`src/rtl/fifo_pkg.sv`:
```
// Shared constants and helpers for the parametrised FIFO.
package fifo_pkg;

   localparam int FIFO_MODE_FWFT = 1;
   localparam int FIFO_MODE_REG  = 0;

   function automatic int fifo_cnt_w(input int depth);
      return $clog2(depth) + 1;
   endfunction

endpackage

```
`src/rtl/fifo_ram.sv`:
```
// Simple dual-port storage: synchronous write, asynchronous read.
module fifo_ram #(
   parameter int WIDTH = 8,
   parameter int DEPTH = 16
) (
   input  logic                     clk,
   input  logic                     we,
   input  logic [$clog2(DEPTH)-1:0] waddr,
   input  logic [WIDTH-1:0]         wdata,
   input  logic [$clog2(DEPTH)-1:0] raddr,
   output logic [WIDTH-1:0]         rdata
);

   logic [WIDTH-1:0] mem [DEPTH];

   always_ff @(posedge clk) begin
      if (we) mem[waddr] <= wdata;
   end

   assign rdata = mem[raddr];

endmodule

```
`src/rtl/fifo_param.sv`:
```
// Parametrised single-clock FIFO with occupancy flags, sticky errors
// and a selectable fall-through or registered read port.
module fifo_param
   import fifo_pkg::*;
#(
   parameter int WIDTH      = 8,
   parameter int DEPTH      = 16,
   parameter int AF_LEVEL   = DEPTH - 1,
   parameter int AE_LEVEL   = 1,
   parameter int FWFT       = FIFO_MODE_FWFT,
   parameter int ADDR_WIDTH = $clog2(DEPTH)
) (
   input  logic                  clk,
   input  logic                  rst,
   input  logic                  wr_en,
   input  logic [WIDTH-1:0]      wdata,
   input  logic                  rd_en,
   output logic [WIDTH-1:0]      rdata,
   output logic                  rd_valid,
   output logic                  empty,
   output logic                  full,
   output logic                  almost_empty,
   output logic                  almost_full,
   output logic [ADDR_WIDTH:0]   count,
   output logic                  overflow,
   output logic                  underflow,
   input  logic                  clr_err
);

   localparam int CW = fifo_cnt_w(DEPTH);

   if ((DEPTH < 2) || ((DEPTH & (DEPTH - 1)) != 0)) begin : g_chk_depth
      $error("fifo_param: DEPTH must be a power of 2 and >= 2");
   end
   if ((AF_LEVEL < 1) || (AF_LEVEL > DEPTH)) begin : g_chk_af
      $error("fifo_param: AF_LEVEL out of range 1..DEPTH");
   end
   if ((AE_LEVEL < 0) || (AE_LEVEL > DEPTH - 1)) begin : g_chk_ae
      $error("fifo_param: AE_LEVEL out of range 0..DEPTH-1");
   end

   logic [ADDR_WIDTH-1:0] waddr_q, waddr_d;
   logic [ADDR_WIDTH-1:0] raddr_q, raddr_d;
   logic [CW-1:0]         count_q, count_d;
   logic                  ovf_q, ovf_d;
   logic                  udf_q, udf_d;
   logic                  wr_ok, rd_ok;
   logic [WIDTH-1:0]      ram_rdata;

   assign empty        = (count_q == '0);
   assign full         = (count_q == CW'(DEPTH));
   assign almost_empty = (count_q <= CW'(AE_LEVEL));
   assign almost_full  = (count_q >= CW'(AF_LEVEL));
   assign count        = count_q;
   assign overflow     = ovf_q;
   assign underflow    = udf_q;

   // A full FIFO still takes a write when the same edge pops the head.
   assign wr_ok = wr_en & (!full | rd_en);
   assign rd_ok = rd_en & !empty;

   always_comb begin
      waddr_d = waddr_q;
      raddr_d = raddr_q;
      count_d = count_q + CW'(wr_ok) - CW'(rd_ok);
      ovf_d   = ovf_q & !clr_err;
      udf_d   = udf_q & !clr_err;
      if (wr_ok) waddr_d = waddr_q + 1'b1;
      if (rd_ok) raddr_d = raddr_q + 1'b1;
      if (wr_en & !wr_ok) ovf_d = 1'b1;
      if (rd_en & empty)  udf_d = 1'b1;
   end

   always_ff @(posedge clk) begin
      if (rst) begin
         waddr_q <= '0;
         raddr_q <= '0;
         count_q <= '0;
         ovf_q   <= 1'b0;
         udf_q   <= 1'b0;
      end else begin
         waddr_q <= waddr_d;
         raddr_q <= raddr_d;
         count_q <= count_d;
         ovf_q   <= ovf_d;
         udf_q   <= udf_d;
      end
   end

   fifo_ram #(
      .WIDTH (WIDTH),
      .DEPTH (DEPTH)
   ) u_ram (
      .clk   (clk),
      .we    (wr_ok),
      .waddr (waddr_q),
      .wdata (wdata),
      .raddr (raddr_q),
      .rdata (ram_rdata)
   );

   if (FWFT == FIFO_MODE_FWFT) begin : g_fwft
      assign rdata    = empty ? '0 : ram_rdata;
      assign rd_valid = !empty;
   end else begin : g_reg
      logic [WIDTH-1:0] rdata_q;
      logic             rd_valid_q;

      always_ff @(posedge clk) begin
         if (rst) begin
            rdata_q    <= '0;
            rd_valid_q <= 1'b0;
         end else begin
            rd_valid_q <= rd_ok;
            if (rd_ok) rdata_q <= ram_rdata;
         end
      end

      assign rdata    = rdata_q;
      assign rd_valid = rd_valid_q;
   end

endmodule

```
`config.mk`:
```
export PLATFORM = asap7
export DESIGN_NAME = fifo_param
export DESIGN_NICKNAME = d
export VERILOG_FILES = /design/src/rtl/fifo_pkg.sv /design/src/rtl/fifo_ram.sv /design/src/rtl/fifo_param.sv
export SDC_FILE = /design/constraint.sdc
export NUM_CORES = 1
export LEC_CHECK = 0
export ABC_AREA = 1
export BUFFER_PORTS_ARGS = -buffer_cell BUFx4_ASAP7_75t_R
export CAP_MARGIN = 30
export CORE_AREA = 0.5 0.5 14.4 14.6
export CORNER = WC
export DETAILED_ROUTE_END_ITERATION = 8
export DIE_AREA = 0 0 14.9 15.1
export PLACE_DENSITY = 0.79
export SKIP_CTS_REPAIR_TIMING = 1
export SLEW_MARGIN = 0
export SYNTH_ARGS = -nofsm -noshare
export SYNTH_HDL_FRONTEND = slang
export SYNTH_SLANG_ARGS = --single-unit
```
`constraint.sdc`:
```
# times in ps, capacitances in fF
create_clock -name clk -period 825 [get_ports clk]
set_clock_uncertainty 10 [all_clocks]
set_input_delay 0 -clock clk [delete_from_list [all_inputs] [get_ports clk]]
set_output_delay 0 -clock clk [all_outputs]
set_load 2 [all_outputs]
```
`asap7_excerpts/config.mk`:
```
# From asap7/config.mk (excerpt)
# A value set with ?= is a default, which the design's own settings replace.
export DONT_USE_CELLS          = *x1p*_ASAP7* *xp*_ASAP7*
export DONT_USE_CELLS          += SDF* ICG*
export IO_PLACER_H             ?= M4
export IO_PLACER_V             ?= M5
export MIN_ROUTING_LAYER       ?= M2
export MIN_CLK_ROUTING_LAYER   ?= M4
export MAX_ROUTING_LAYER       ?= M7
```
`asap7_excerpts/tech.lef`:
```
# From asap7/lef/asap7_tech_1x_201209.lef (excerpt)
LAYER M2
  TYPE ROUTING ;
  DIRECTION HORIZONTAL ;
  WIDTH 0.018 ;
  PITCH 0.045 0.036 ;
END M2
LAYER M3
  TYPE ROUTING ;
  DIRECTION VERTICAL ;
  PITCH 0.036 ;
  WIDTH 0.018 ;
END M3
LAYER M4
  TYPE ROUTING ;
  DIRECTION HORIZONTAL ;
  PITCH 0.048 ;
  WIDTH 0.024 ;
END M4
LAYER M5
  TYPE ROUTING ;
  DIRECTION VERTICAL ;
  PITCH 0.048 ;
  WIDTH 0.024 ;
END M5
LAYER M6
  TYPE ROUTING ;
  DIRECTION HORIZONTAL ;
  PITCH 0.064 ;
  WIDTH 0.032 ;
END M6
LAYER M7
  TYPE ROUTING ;
  DIRECTION VERTICAL ;
  PITCH 0.064 ;
  WIDTH 0.032 ;
  TYPE ROUTING ;
  DIRECTION VERTICAL ;
END M7
# From asap7/lef/asap7sc7p5t_28_R_1x_220121a.lef (excerpt)
SITE asap7sc7p5t
  CLASS CORE ;
  SIZE 0.054 BY 0.270 ;
END asap7sc7p5t
```
`asap7_excerpts/setRC.tcl`:
```
# From asap7/setRC.tcl (excerpt)
# Resistance in kohm and capacitance in fF, per um of wire. Final timing uses extracted values instead.
set_layer_rc -layer M2 -resistance 4.62311E-02 -capacitance 1.84542E-01
set_layer_rc -layer M3 -resistance 3.63251E-02 -capacitance 1.53955E-01
set_layer_rc -layer M4 -resistance 2.03083E-02 -capacitance 1.89434E-01
set_layer_rc -layer M5 -resistance 1.93005E-02 -capacitance 1.71593E-01
set_layer_rc -layer M6 -resistance 1.18619E-02 -capacitance 1.76146E-01
set_layer_rc -layer M7 -resistance 1.25311E-02 -capacitance 1.47030E-01
set_wire_rc -signal -resistance 3.23151E-02 -capacitance 1.73323E-01
set_wire_rc -clock -resistance 5.13971E-02 -capacitance 1.44549E-01
```
`asap7_excerpts/cells.lib`:
```
/* An excerpt, not the whole library; the values are those that the flow read. Cells: for some kinds
   of gate, the type with the most instances after synthesis of run 1. Some cells of the worst setup
   path after layout of run 1 are included. Some of that path's arcs have their delay table, in
   full. All files have the units and conditions of the first. Other cells, attributes and tables
   are omitted. */
/* asap7/lib/NLDM/asap7sc7p5t_AO_RVT_SS_nldm_211120.lib.gz */
library (asap7sc7p5t_AO_RVT_SS_nldm_211120) {
  delay_model : table_lookup;
  capacitive_load_unit (1,ff);
  leakage_power_unit : "1pW";
  time_unit : "1ps";
  voltage_unit : "1V";
  input_threshold_pct_fall : 50;
  input_threshold_pct_rise : 50;
  nom_temperature : 100;
  nom_voltage : 0.63;
  output_threshold_pct_fall : 50;
  output_threshold_pct_rise : 50;
  slew_lower_threshold_pct_fall : 10;
  slew_lower_threshold_pct_rise : 10;
  slew_upper_threshold_pct_fall : 90;
  slew_upper_threshold_pct_rise : 90;
  operating_conditions (PVT_0P63V_100C) {
    process : 1;
    temperature : 100;
    voltage : 0.63;
  }
  lu_table_template (delay_template_7x7_x1) {
    variable_1 : input_net_transition;
    variable_2 : total_output_net_capacitance;
  }
  cell (AOI21x1_ASAP7_75t_R) {
    area : 0.11664;
    pin (Y) {
      direction : output;
      function : "(!A1 * !B) + (!A2 * !B)";
      timing () {
        related_pin : "A1";
        timing_sense : negative_unate;
        timing_type : combinational;
        cell_rise (delay_template_7x7_x1) {
          index_1 ("5, 10, 20, 40, 80, 160, 320");
          index_2 ("0.36, 0.72, 1.44, 2.88, 5.76, 11.52, 23.04");
          values ( \
            "12.0445, 14.5027, 19.2358, 28.4941, 46.7844, 83.2488, 156.093", \
            "13.2334, 15.7095, 20.5111, 29.8034, 48.1686, 84.6802, 157.545", \
            "15.4834, 18.0804, 22.9073, 32.2839, 50.7573, 87.3244, 160.186", \
            "18.338, 21.5428, 27.2015, 37.0366, 55.6323, 92.2663, 165.26", \
            "22.2582, 26.2221, 33.3225, 45.2268, 65.6688, 102.351, 175.213", \
            "27.0795, 32.3916, 41.392, 56.5063, 81.243, 122.279, 195.439", \
            "33.5849, 40.2557, 51.9397, 71.538, 102.862, 152.812, 235.795" \
          );
        }
      }
    }
    pin (A1) {
      direction : input;
      capacitance : 1.02945;
    }
    pin (A2) {
      direction : input;
      capacitance : 0.885352;
    }
    pin (B) {
      direction : input;
      capacitance : 1.06635;
    }
  }
}
/* asap7/lib/NLDM/asap7sc7p5t_INVBUF_RVT_SS_nldm_220122.lib.gz */
library (asap7sc7p5t_INVBUF_RVT_SS_nldm_211120) {
  lu_table_template (delay_template_7x7_x1) {
    variable_1 : input_net_transition;
    variable_2 : total_output_net_capacitance;
  }
  cell (BUFx4_ASAP7_75t_R) {
    area : 0.10206;
    pin (Y) {
      direction : output;
      function : "A";
      timing () {
        related_pin : "A";
        timing_sense : positive_unate;
        timing_type : combinational;
        cell_rise (delay_template_7x7_x1) {
          index_1 ("5, 10, 20, 40, 80, 160, 320");
          index_2 ("2.88, 5.76, 11.52, 23.04, 46.08, 92.16, 184.32");
          values ( \
            "33.5128, 39.4729, 49.7849, 68.8996, 106.243, 180.491, 328.688", \
            "35.2431, 41.2353, 51.5408, 70.6716, 108.036, 182.248, 330.449", \
            "38.878, 44.8562, 55.1494, 74.2905, 111.627, 185.888, 334.085", \
            "46.5593, 52.5005, 62.7893, 81.939, 119.336, 193.587, 341.807", \
            "59.8078, 65.8752, 76.1721, 95.2065, 132.663, 206.858, 355.043", \
            "78.3359, 84.8688, 95.4042, 114.652, 151.977, 226.092, 374.238", \
            "103.817, 111.04, 122.401, 141.885, 179.146, 253.25, 400.913" \
          );
        }
      }
    }
    pin (A) {
      direction : input;
      capacitance : 0.511385;
    }
  }
  cell (INVx1_ASAP7_75t_R) {
    area : 0.04374;
    leakage_power () {
      value : 707.158;
    }
    pin (Y) {
      direction : output;
      function : "!A";
    }
    pin (A) {
      direction : input;
      capacitance : 0.578766;
    }
  }
}
/* asap7/lib/NLDM/asap7sc7p5t_OA_RVT_SS_nldm_211120.lib.gz */
library (asap7sc7p5t_OA_RVT_SS_nldm_211120) {
  cell (OAI21x1_ASAP7_75t_R) {
    area : 0.11664;
    leakage_power () {
      value : 1909.21;
    }
    pin (Y) {
      direction : output;
      function : "(!A1 * !A2) + (!B)";
    }
    pin (A1) {
      direction : input;
      capacitance : 1.02824;
    }
    pin (A2) {
      direction : input;
      capacitance : 0.874367;
    }
    pin (B) {
      direction : input;
      capacitance : 1.16756;
    }
  }
}
/* asap7/lib/NLDM/asap7sc7p5t_SEQ_RVT_SS_nldm_220123.lib */
library (asap7sc7p5t_SEQ_RVT_SS_nldm_220123) {
  cell (DFFHQNx1_ASAP7_75t_R) {
    area : 0.2916;
    leakage_power () {
      value : 3148.24;
    }
    pin (QN) {
      direction : output;
      function : "IQN";
    }
    pin (CLK) {
      direction : input;
      capacitance : 0.446638;
    }
    pin (D) {
      direction : input;
      capacitance : 0.524726;
    }
    ff (IQN,IQNN) {
      clocked_on : "CLK";
      next_state : "!D";
    }
  }
}
```
# After elaboration in Yosys (flattened, before gate mapping)

Memories as Yosys holds them, arrays and structs flattened. A register that Yosys moved wholly into a read port is not among the register bits.
Index checks and enable logic that the tools add are counted.

Output and inout bits: 20
Word-level logic and storage cells: 32
Register bits: 15
Input bits: 13
Memories: 1
Memory bits (writable): 128

Memories:

| name      | depth | width | rd ports | clocked after Yosys merged registers in | write ports | RTL line       | RTL |
|---|---|---|---|---|---|---|---|
| u_ram.mem | 16    | 8     | 1        | 1                                       | 1           | fifo_ram.sv:14 | `logic [WIDTH-1:0] mem [DEPTH];` |

Reduce and logical (&&, ||, !) cells: 5
Bitwise gates (word level): 7
$lt $le $gt $ge: 2
$add $sub $neg: 4
Equality and inequality tests: 1
Mux-type cells: 7

Operator list:

| cell                                                            | number |
|---|---|
| adder 4 x 1 -> 4 bit (second input constant)                    | 2 |
| two-way mux 4 bit                                               | 2 |
| two-way mux 8 bit                                               | 1 |
| bitwise AND 1 bit                                               | 6 |
| adder 5 x 1 -> 5 bit                                            | 1 |
| == test 5 bit (second input constant)                           | 1 |
| >= comparator 5 x 4 -> 1 bit (second input constant)            | 1 |
| less-or-equal comparator 5 x 1 -> 1 bit (second input constant) | 1 |
| zero test 5 bit                                                 | 1 |
| subtractor 5 x 1 -> 5 bit                                       | 1 |
| zero test 1 bit                                                 | 4 |
| two-way mux 1 bit                                               | 4 |
| OR 1 bit                                                        | 1 |

# Depth between registers and ports, before layout

Gate-level depths: netlist of run 1.

Depth after elaboration: 7
Gate-level depth with buffers: 13
Mapped depth without buffers: 12

# By module

From an unflattened synthesis of run 1, not the netlist that was laid out.

Cell total of the unflattened synthesis: 822
Area total of the unflattened synthesis: 110.312 um^2

Modules (own cells, without submodules):

| module     | area an instance (um^2) | sequential area each (um^2) | cells each | instances |
|---|---|---|---|---|
| fifo_ram   | 96.753                  | 37.325                      | 706        | 1 |
| fifo_param | 13.559                  | 4.374                       | 116        | 1 |

# Worst setup path before layout of run 1

OpenSTA, ideal clock, no wires.

Path kind: reg-to-reg
Start: register count_q[2], in the netlist count[2]
End: register count_q[4], in the netlist count[4]
Arrival time: 543.4 ps
Setup time: 28.2 ps
Buffers on the path: 0
Cell stages (with the launch flop): 11
Path slack: 243.4 ps
Data required time: 786.8 ps
Period minus slack after synthesis: 581.6 ps
Path through: DFFHQNx1 > NAND3x2 > NOR2x2 > AOI21x1 > NAND2x1 > AO21x1 > FAx1 > NOR2x1 > OA21x2 > AOI21x1 > OA21x2

Word-level cells in the longest chain between the ends: 6
Elaborated cells between the ends (all ways): 9
Classes of those cells: add/sub (2); eq/ne (1); bitwise (3); reduce/logical (3)

RTL lines:

| element                   | RTL line         | RTL |
|---|---|---|
| start: declaration        | fifo_param.sv:44 | `logic [CW-1:0] count_q, count_d;` |
| start signal: assignment  | fifo_param.sv:84 | `count_q <= count_d;` |
| == test 5 bit             | fifo_param.sv:51 | `assign full = (count_q == CW'(DEPTH));` |
| named net full            | fifo_param.sv:21 | `output logic full,` |
| zero test 1 bit           | fifo_param.sv:59 | `assign wr_ok = wr_en & (!full \| rd_en);` |
| OR 1 bit                  | fifo_param.sv:59 |  |
| bitwise AND 1 bit         | fifo_param.sv:59 |  |
| adder 5 x 1 -> 5 bit      | fifo_param.sv:65 | `count_d = count_q + CW'(wr_ok) - CW'(rd_ok);` |
| subtractor 5 x 1 -> 5 bit | fifo_param.sv:65 |  |

The timed path passes the listed nets, and every way through them passes these cells.
A chain may end at the register's enable or synchronous reset.

# Use of the excerpt's cells after synthesis of run 1

Instances and area:

| library cell                  | number | area (um^2) |
|---|---|---|
| OAI21x1                       | 341    | 39.774 |
| INVx1                         | 159    | 6.955 |
| DFFHQNx1                      | 147    | 42.865 |
| AOI21x1                       | 80     | 9.331 |
| BUFx4                         | 3      | 0.306 |
| types not in the excerpt (23) | 185    | 17.146 |
| total                         | 915    | 116.378 |

# Slew, load and delay along the final worst setup path of run 1

Extracted parasitics: loads include the wires, and delays are computed at the effective capacitance, not at the whole load.

Path kind: reg-to-output
Launch clock arrival: 124.2 ps

Arcs:

| library cell | pins      | edge in and out | input wire delay (ps) | input transition (ps) | fanout | load capacitance (fF) | cell delay (ps) | output arrival (ps) |
|---|---|---|---|---|---|---|---|---|
| DFFHQNx3     | CLK -> QN | rise -> fall    | 0.0                   | 23.8                  | 33     | 43.55                 | 204.9           | 329.0 |
| BUFx5        | A -> Y    | fall -> fall    | 4.0                   | 208.4                 | 20     | 25.68                 | 111.1           | 444.2 |
| AOI21x1      | B -> Y    | fall -> rise    | 4.6                   | 73.6                  | 1      | 1.24                  | 35.3            | 484.1 |
| OAI21x1      | B -> Y    | rise -> fall    | 0.1                   | 55.1                  | 1      | 1.22                  | 27.2            | 511.3 |
| AOI21x1      | A1 -> Y   | fall -> rise    | 0.1                   | 51.0                  | 1      | 1.83                  | 31.6            | 543.1 |
| OAI21x1      | A2 -> Y   | rise -> fall    | 0.4                   | 69.6                  | 1      | 1.99                  | 30.9            | 574.4 |
| AOI21x1      | A1 -> Y   | fall -> rise    | 0.4                   | 64.8                  | 1      | 1.02                  | 27.2            | 601.9 |
| BUFx4        | A -> Y    | rise -> rise    | 0.1                   | 40.7                  | 1      | 2.25                  | 45.4            | 647.4 |

Arrival time: 647.7 ps
Data required time: 815.0 ps
Path slack: 167.3 ps

==> flow_summary.json, run 1 <==
{
  "gp_congestion": 0.5362,
  "synth_xor_area_frac": 0.002756,
  "worst_slack_ps": 167.3,
  "use_m2": 0.2923,
  "drtPass1Iterations": 2,
  "numCtsBuffers": 17,
  "m4_usage": 0.02706,
  "yosys_warnings": 1,
  "power_density_mw_per_mm2": 5312,
  "status": "finished, final reports clean",
  "relSlewSlack": 0.2006,
  "m3_usage": 0.2396,
  "cts.path.max_buffers": 2,
  "num_antenna_cells": 0,
  "min_to": "u_ram.mem[8][0]",
  "r2r_end": "waddr_q[3]",
  "rsz0062_at_grt": "false",
  "maxSlewViolCount": 0,
  "drv_cap": 0,
  "final-setup-viol-count": 0,
  "power_w": 0.0006772,
  "wl_m2_um": 847,
  "io_buffers": 32,
  "yosys.area_share.simple": 0.05086,
  "min_path_type": "in2reg",
  "nNetsFinal": 951,
  "ios": 33,
  "synth_area_per_cell_um2": 0.1272,
  "routed_wl_mm": 2.121,
  "worstSetupPathType": "reg2out",
  "vias": 7806,
  "synthesis.area_um2": 116.4,
  "route.detailed.drc": 0,
  "grt_overflow": 0,
  "synth_compound_area_frac": 0.4590,
  "grt.total_usage": 0.1197,
  "viasPerCell": 7.406,
  "grt_pass1_vias": 6774,
  "p_leak_nw": 1613,
  "nFillCells": 1000,
  "drive_gt1_frac": 0.1705,
  "post-route-util": 0.6569,
  "irDropWorstVdd_mv": 2.215,
  "cts_tree": "built",
  "synth_top_area_share": 0.3683,
  "wl_m3_mm": 1.071,
  "wl_per_cell_um": 2.012,
  "drt_iter0_drc": 78,
  "holdWs_ps": 3.177,
  "top_usage_layer": "M2",
  "finalSetupTns_ps": 0,
  "die_x_um": 14.90,
  "syn_inst": 915,
  "worstMarginPinSlew_ps": 255.8,
  "worstPathRequired_ps": 815,
  "synth_seq_cells": 147,
  "r2r-start": "count[0]",
  "max_freq_mhz": 1521,
  "ff2ff_path_depth": 8,
  "synth_comb_area_leader": "compound AO/OA/AOI/OAI gates",
  "syn2layout_area_growth_pct": 9.546,
  "dr_wl_m4_um": 174,
  "clk_pin_slew_ps": 24,
  "worstHoldPathCells": 4,
  "crit_fanout": 33,
  "start_kind": "flip-flop",
  "htree_levels": 4,
  "floorplan.initialDensity": 0.5996,
  "grt_max_degree": 59,
  "fp.dieH_um": 15.10,
  "synth_top_cell_by_area": "DFFHQNx1",
  "post-route-min-period_ps": 657.7,
  "synth.top_cells.by_area": "DFFHQNx1, OAI21x1, AOI21x1, INVx1, AO21x1",
  "hold_viol": 0,
  "grt_pass1_wl_mm": 3.400,
  "worst_ep_arrival_time_ps": 648,
  "crit_path_end_kind": "output pin",
  "clk_latency_ps": 125,
  "cts_root_buffer": "BUFx4",
  "die_area_um2": 225.0,
  "r2r_slack_ps": 217,
  "hpwl_mm": 1.396,
  "yosysUniqueCellTypes": 28,
  "pre_cts_slack_ps": 222.2,
  "ant_nets": 0,
  "rows": 52,
  "synth_nets": 929,
  "cts_sinks": 147,
  "finalCritPeriodShare": 0.7972,
  "core_um2": 194.1,
  "yosysSeqAreaShare": 0.3683,
  "worstHoldStart": "wdata[0]",
  "synth-adder-area-share": 0.001754
}
-- sequential cells by signal, indices dropped and copies added, names as in the netlist, named ones only --
name       flops
waddr_q        4
underflow      1
overflow       1
count          5
raddr_q        4
u_ram.mem    128
-- cells in the final DEF, fill, tap and decap left out, drive strengths merged --
master	n
AND2	9
AND3	2
AO21	37
AOI21	80
BUF	111
DFFHQN	147
FA	1
INV	163
NAND2	12
NAND3	2
NOR2	12
NOR3	3
OA21	8
OA211	1
OA22	1
OAI21	341
OR2	16
OR3	2
XNOR2	1
XOR2	1
-- logic make-up after synthesis --
| logic type | after synthesis |
|---|---|
| compound gates | 468 |
| simple gates | 58 |
| flops | 147 |
| buf+inv | 239 |
| xor+xnor | 2 |
| fa+ha+maj | 1 |
-- cell usage after synthesis --
library cell,count
AND3x1,2
NOR3x1,3
OA211x2,1
BUFx4f,1
NAND3x1,1
XNOR2x2,1
AOI21x1,80
AO21x1,37
OA22x2,1
BUFx3,36
BUFx2,36
NOR2x1,11
INVx1,159
NAND2x2,5
DFFHQNx1,147
XOR2x2,1
OR3x1,2
OA21x2,8
INVx2,1
AND2x2,9
BUFx4,3
NAND2x1,7
OAI21x1,341
OR2x2,16
BUFx6f,3
NAND3x2,1
NOR2x2,1
FAx1,1
-- worst max-delay path: stages, from the launching register on --
cell and delay [ps]:
DFFHQNx3 205, BUFx5 111, AOI21x1 35, OAI21x1 27
AOI21x1 32, OAI21x1 31, AOI21x1 27, BUFx4 45
-- through the flow --
step	instance area, um^2	cells
floorplan	116.4	915
global placement	118.4	998
detailed placement	118.4	998
CTS	125.7	1030
global route	127.5	1054
finish	127.5	1054
-- layout make-up --
| cell class | instances | area, um^2 | area share |
|---|---|---|---|
| Inverter | 160 | 7.071 | 0.05547 |
| Tap cell | 104 | 3.033 | 0.02379 |
| Clock inverter | 3 | 0.2624 | 0.002059 |
| Sequential cell | 147 | 42.89 | 0.3365 |
| Timing Repair Buffer | 82 | 7.319 | 0.05741 |
| Multi-Input combinational cell | 529 | 59.87 | 0.4696 |
| Clock buffer | 29 | 7.042 | 0.05524 |
-- report_power, final --
part           switching [W]  internal (W)
registers          0.0000183      0.000213
clock network      0.0000671      0.000144
logic               0.000134     0.0000987
-- metal layers --
layer | share of wire | up-vias
M7 | 0 | -
M6 | 0 | 0
M5 | 0.013 | 0
M4 | 0.082 | 39
M3 | 0.50 | 363
M2 | 0.40 | 4367
M1 | - | 3037
-- how the worst max path moves through the flow --
stage | startpoint | to | depth (start not counted)
floorplan | count[2] | count[4] | 10
global placement | count[0] | count[4] | 10
detailed placement | count[0] | count[4] | 10
CTS | flip-flop | rdata[6] | 7
global route | flip-flop | rdata[6] | 7
finish | flip-flop | rdata[6] | 7
No activity file was read; power rests on OpenSTA's default activity.
==> run 2, diff against run 1 <==
--- a/config.mk
+++ b/config.mk
@@ -5,14 +5,14 @@
 export SDC_FILE = /design/constraint.sdc
 export NUM_CORES = 1
 export LEC_CHECK = 0
-export ABC_AREA = 1
+export ABC_AREA = 0
 export BUFFER_PORTS_ARGS = -buffer_cell BUFx4_ASAP7_75t_R
 export CAP_MARGIN = 30
-export CORE_AREA = 0.5 0.5 14.4 14.6
+export CORE_AREA = 0.5 0.5 14.2 14.4
 export CORNER = WC
 export DETAILED_ROUTE_END_ITERATION = 8
-export DIE_AREA = 0 0 14.9 15.1
-export PLACE_DENSITY = 0.79
+export DIE_AREA = 0 0 14.7 14.9
+export PLACE_DENSITY = 0.76
 export SKIP_CTS_REPAIR_TIMING = 1
 export SLEW_MARGIN = 0
 export SYNTH_ARGS = -nofsm -noshare
==> constraint.sdc (replaced) <==
# times in ps, capacitances in fF
create_clock -name clk -period 593 [get_ports clk]
set_clock_uncertainty 10 [all_clocks]
set_input_delay 0 -clock clk [delete_from_list [all_inputs] [get_ports clk]]
set_output_delay 0 -clock clk [all_outputs]
set_load 2 [all_outputs]
==> run 2 against run 1 <==
Synthesized area is 12% lower. Sequential power is 44% higher. Count of clock-buffer cells in the layout is 1 lower. Global-route usage is 1.1 points lower. Final cell count is 8.7% lower. Die area is 2.6% lower. Non-clock buffer count is 7 higher. Combinational power is 44% higher. Sequential cell count stayed put. Synthesized cell count is 12% lower. Final area is 11% lower. Critical path type unchanged. Critical endpoint is now rdata[4].
==> flow_summary.json, run 2 <==
{
  "post-route-min-period_ps": 557.3,
  "design_area_um2": 113.0,
  "nFillCells": 910,
  "vias": 6883,
  "final-setup-viol-count": 0,
  "clk_latency_ps": 122,
  "maxSlewViolCount": 0,
  "p_leak_nw": 1401,
  "num_antenna_cells": 0,
  "hold_viol": 0,
  "yosysSeqAreaShare": 0.4171,
  "grt.total_usage": 0.1089,
  "finalCritPeriodShare": 0.9399,
  "p_sw_w": 0.0002642,
  "drive_gt1_frac": 0.3547,
  "crit_path_end_kind": "output pin",
  "power.share.clock": 0.261,
  "synth.top_cells.by_area": "DFFHQNx1, NAND2x1, OA21x2, AO21x1, OA211x2",
  "largest_reg_flops": 128,
  "synth.most_common_cell": "NAND2x1",
  "die_area_um2": 219.0,
  "cts_sinks": 147,
  "syn2layout_area_growth_pct": 9.946,
  "hpwl_mm": 1.283,
  "synth_top_cell_by_area": "DFFHQNx1",
  "final_common_cell": "NAND2x1",
  "cts.path.max_buffers": 2,
  "yosysUniqueCellTypes": 32,
  "syn_inst": 806,
  "min_path_type": "in2reg",
  "grt_pass1_vias": 6314,
  "htree_levels": 4,
  "gp_congestion": 0.5655,
  "worstPathRequired_ps": 583,
  "power_density_mw_per_mm2": 8030,
  "power_frac_seq": 0.367,
  "drv_cap": 0,
  "core_um2": 187.4,
  "rsz0062_at_grt": "false",
  "cts_root_buffer": "BUFx4",
  "synth_nets": 820,
  "relSlewSlack": 0.2506,
  "floorplan.initialDensity": 0.5484,
  "synth_area_per_cell_um2": 0.1275,
  "worstSetupPathType": "reg2out",
  "max_freq_mhz": 1794,
  "grt_pass1_wl_mm": 3.042,
  "power_frac_comb": 0.371,
  "ys.flop_type": "DFFHQNx1",
  "nNetsFinal": 861,
  "drtPass1Iterations": 4,
  "fp.dieH_um": 14.90,
  "crit_fanout": 15,
  "top_register": "u_ram.mem",
  "irDropWorstVdd_mv": 2.461,
  "worst_ep_arrival_time_ps": 547,
  "route.detailed.drc": 0,
  "status": "finished, final reports clean",
  "grt_max_degree": 35,
  "wl_per_cell_um": 2.022,
  "synth_commonest_cells": "NAND2x1, DFFHQNx1, OA21x2",
  "ant_nets": 0,
  "synthesis.area_um2": 102.8,
  "synthArstFlopShare": 0,
  "start_kind": "flip-flop",
  "worstMarginPinSlew_ps": 239.8,
  "grt_overflow": 0,
  "synth_top_area_share": 0.4171,
  "pre_cts_slack_ps": 46.15,
  "drt_iter0_drc": 144,
  "rows": 51,
  "worst_slack_ps": 35.66,
  "ios": 33,
  "routed_wl_mm": 1.945,
  "switching_share": 0.2912,
  "viasPerCell": 7.155,
  "cts_tree": "built",
  "clk_pin_slew_ps": 23,
  "numCtsBuffers": 17,
  "layout_common_cells": "NAND2x1, DFFHQNx1, OA21x2, INVx1, AO21x1",
  "die_x_um": 14.70,
  "power.internal_w": 0.0006416,
  "io_buffers": 32,
  "yosys_warnings": 1,
  "dpl_cell_area_um2": 104.2,
  "synth_seq_cells": 147
}
run 2: cell count changes after synthesis, moves of 16 or more:
cell	change
AO21x1	+32
AOI21x1	-78
BUFx3	-18
INVx1	-79
NAND2x1	+152
NOR2x1	+32
OA211x2	+49
OA21x2	+98
OAI21x1	-337
OR2x2	-16
OR4x1	+18
run 2: final timing paths:
check,startpoint,end,slack [ps],cells past startpoint
hold reg to reg,u_ram.mem[11][2],u_ram.mem[11][2],88,2
setup / recovery,flip-flop,rdata[4],36,7
setup reg to reg,count[4],count[4],46,10
hold / removal,wdata[2],u_ram.mem[3][2],6,4
run 2: worst max-delay path: stages (launching register included):
cell and delay [ps]:
DFFHQNx3 110, BUFx6f 47, BUFx3 48, OA211x2 54
AO21x1 40, AO22x1 43, AO21x1 36, BUFx4 43
run 2: area by class of cell:
cell class / instances / area, um^2 / area share
multi-input combinational: 510 / 49.92 / 0.4419
clock inverter: 4 / 0.2916 / 0.002581
clock buffer: 28 / 5.468 / 0.04839
timing repair buffer: 89 / 7.800 / 0.06904
sequential: 147 / 42.91 / 0.3798
inverter: 82 / 3.616 / 0.03200
tap: 102 / 2.974 / 0.02633
run 2: per-stage QoR:
step	setup TNS [ps]	hold WS (ps)	instances	util	power (W)
detailed placement	0	18.78	891	0.5559	0.0006672
floorplan	0	-15.17	806	-	0.0006008
CTS	-301.4	-112.6	923	0.5867	0.0008993
global placement	0	18.71	891	0.5559	0.0006632
global route	0	2.896	962	0.6029	0.0009340
finish	0	6.450	962	0.6029	0.0009073
run 2: logic make-up after synthesis:
| kind of cell | count (synthesis) | share of synthesized area |
|---|---|---|
| and+or+nand+nor | 262 | 0.2338 |
| AOI/OAI and AO/OA | 241 | 0.2406 |
| buffers and inverters | 149 | 0.09705 |
| DFF | 147 | 0.4171 |
| xor gates and xnor gates | 6 | 0.009364 |
| adders and majority gates | 1 | 0.001986 |
run 2: power groups by stage:
stage,logic (W),registers [W],clock network [W]
floorplan,0.000267,0.000334,0
global placement,0.000318,0.000345,0
detailed placement,0.000321,0.000346,0
CTS,0.000323,0.000338,0.000238
global route,0.000353,0.000336,0.000245
finish,0.000337,0.000333,0.000237
run 2: per-layer routing:
| metal | part of all wire | wire, um | GRT usage | up-vias |
|---|---|---|---|---|
| M7 | 0 | 0 | 0 | - |
| M6 | 0 | 0 | 0 | 0 |
| M3 | 0.50 | 973 | 0.2170 | 349 |
| M5 | 0.012 | 24 | 0.02212 | 0 |
| M4 | 0.090 | 176 | 0.02796 | 27 |
| M2 | 0.40 | 770 | 0.2638 | 3762 |
| M1 | - | - | - | 2745 |
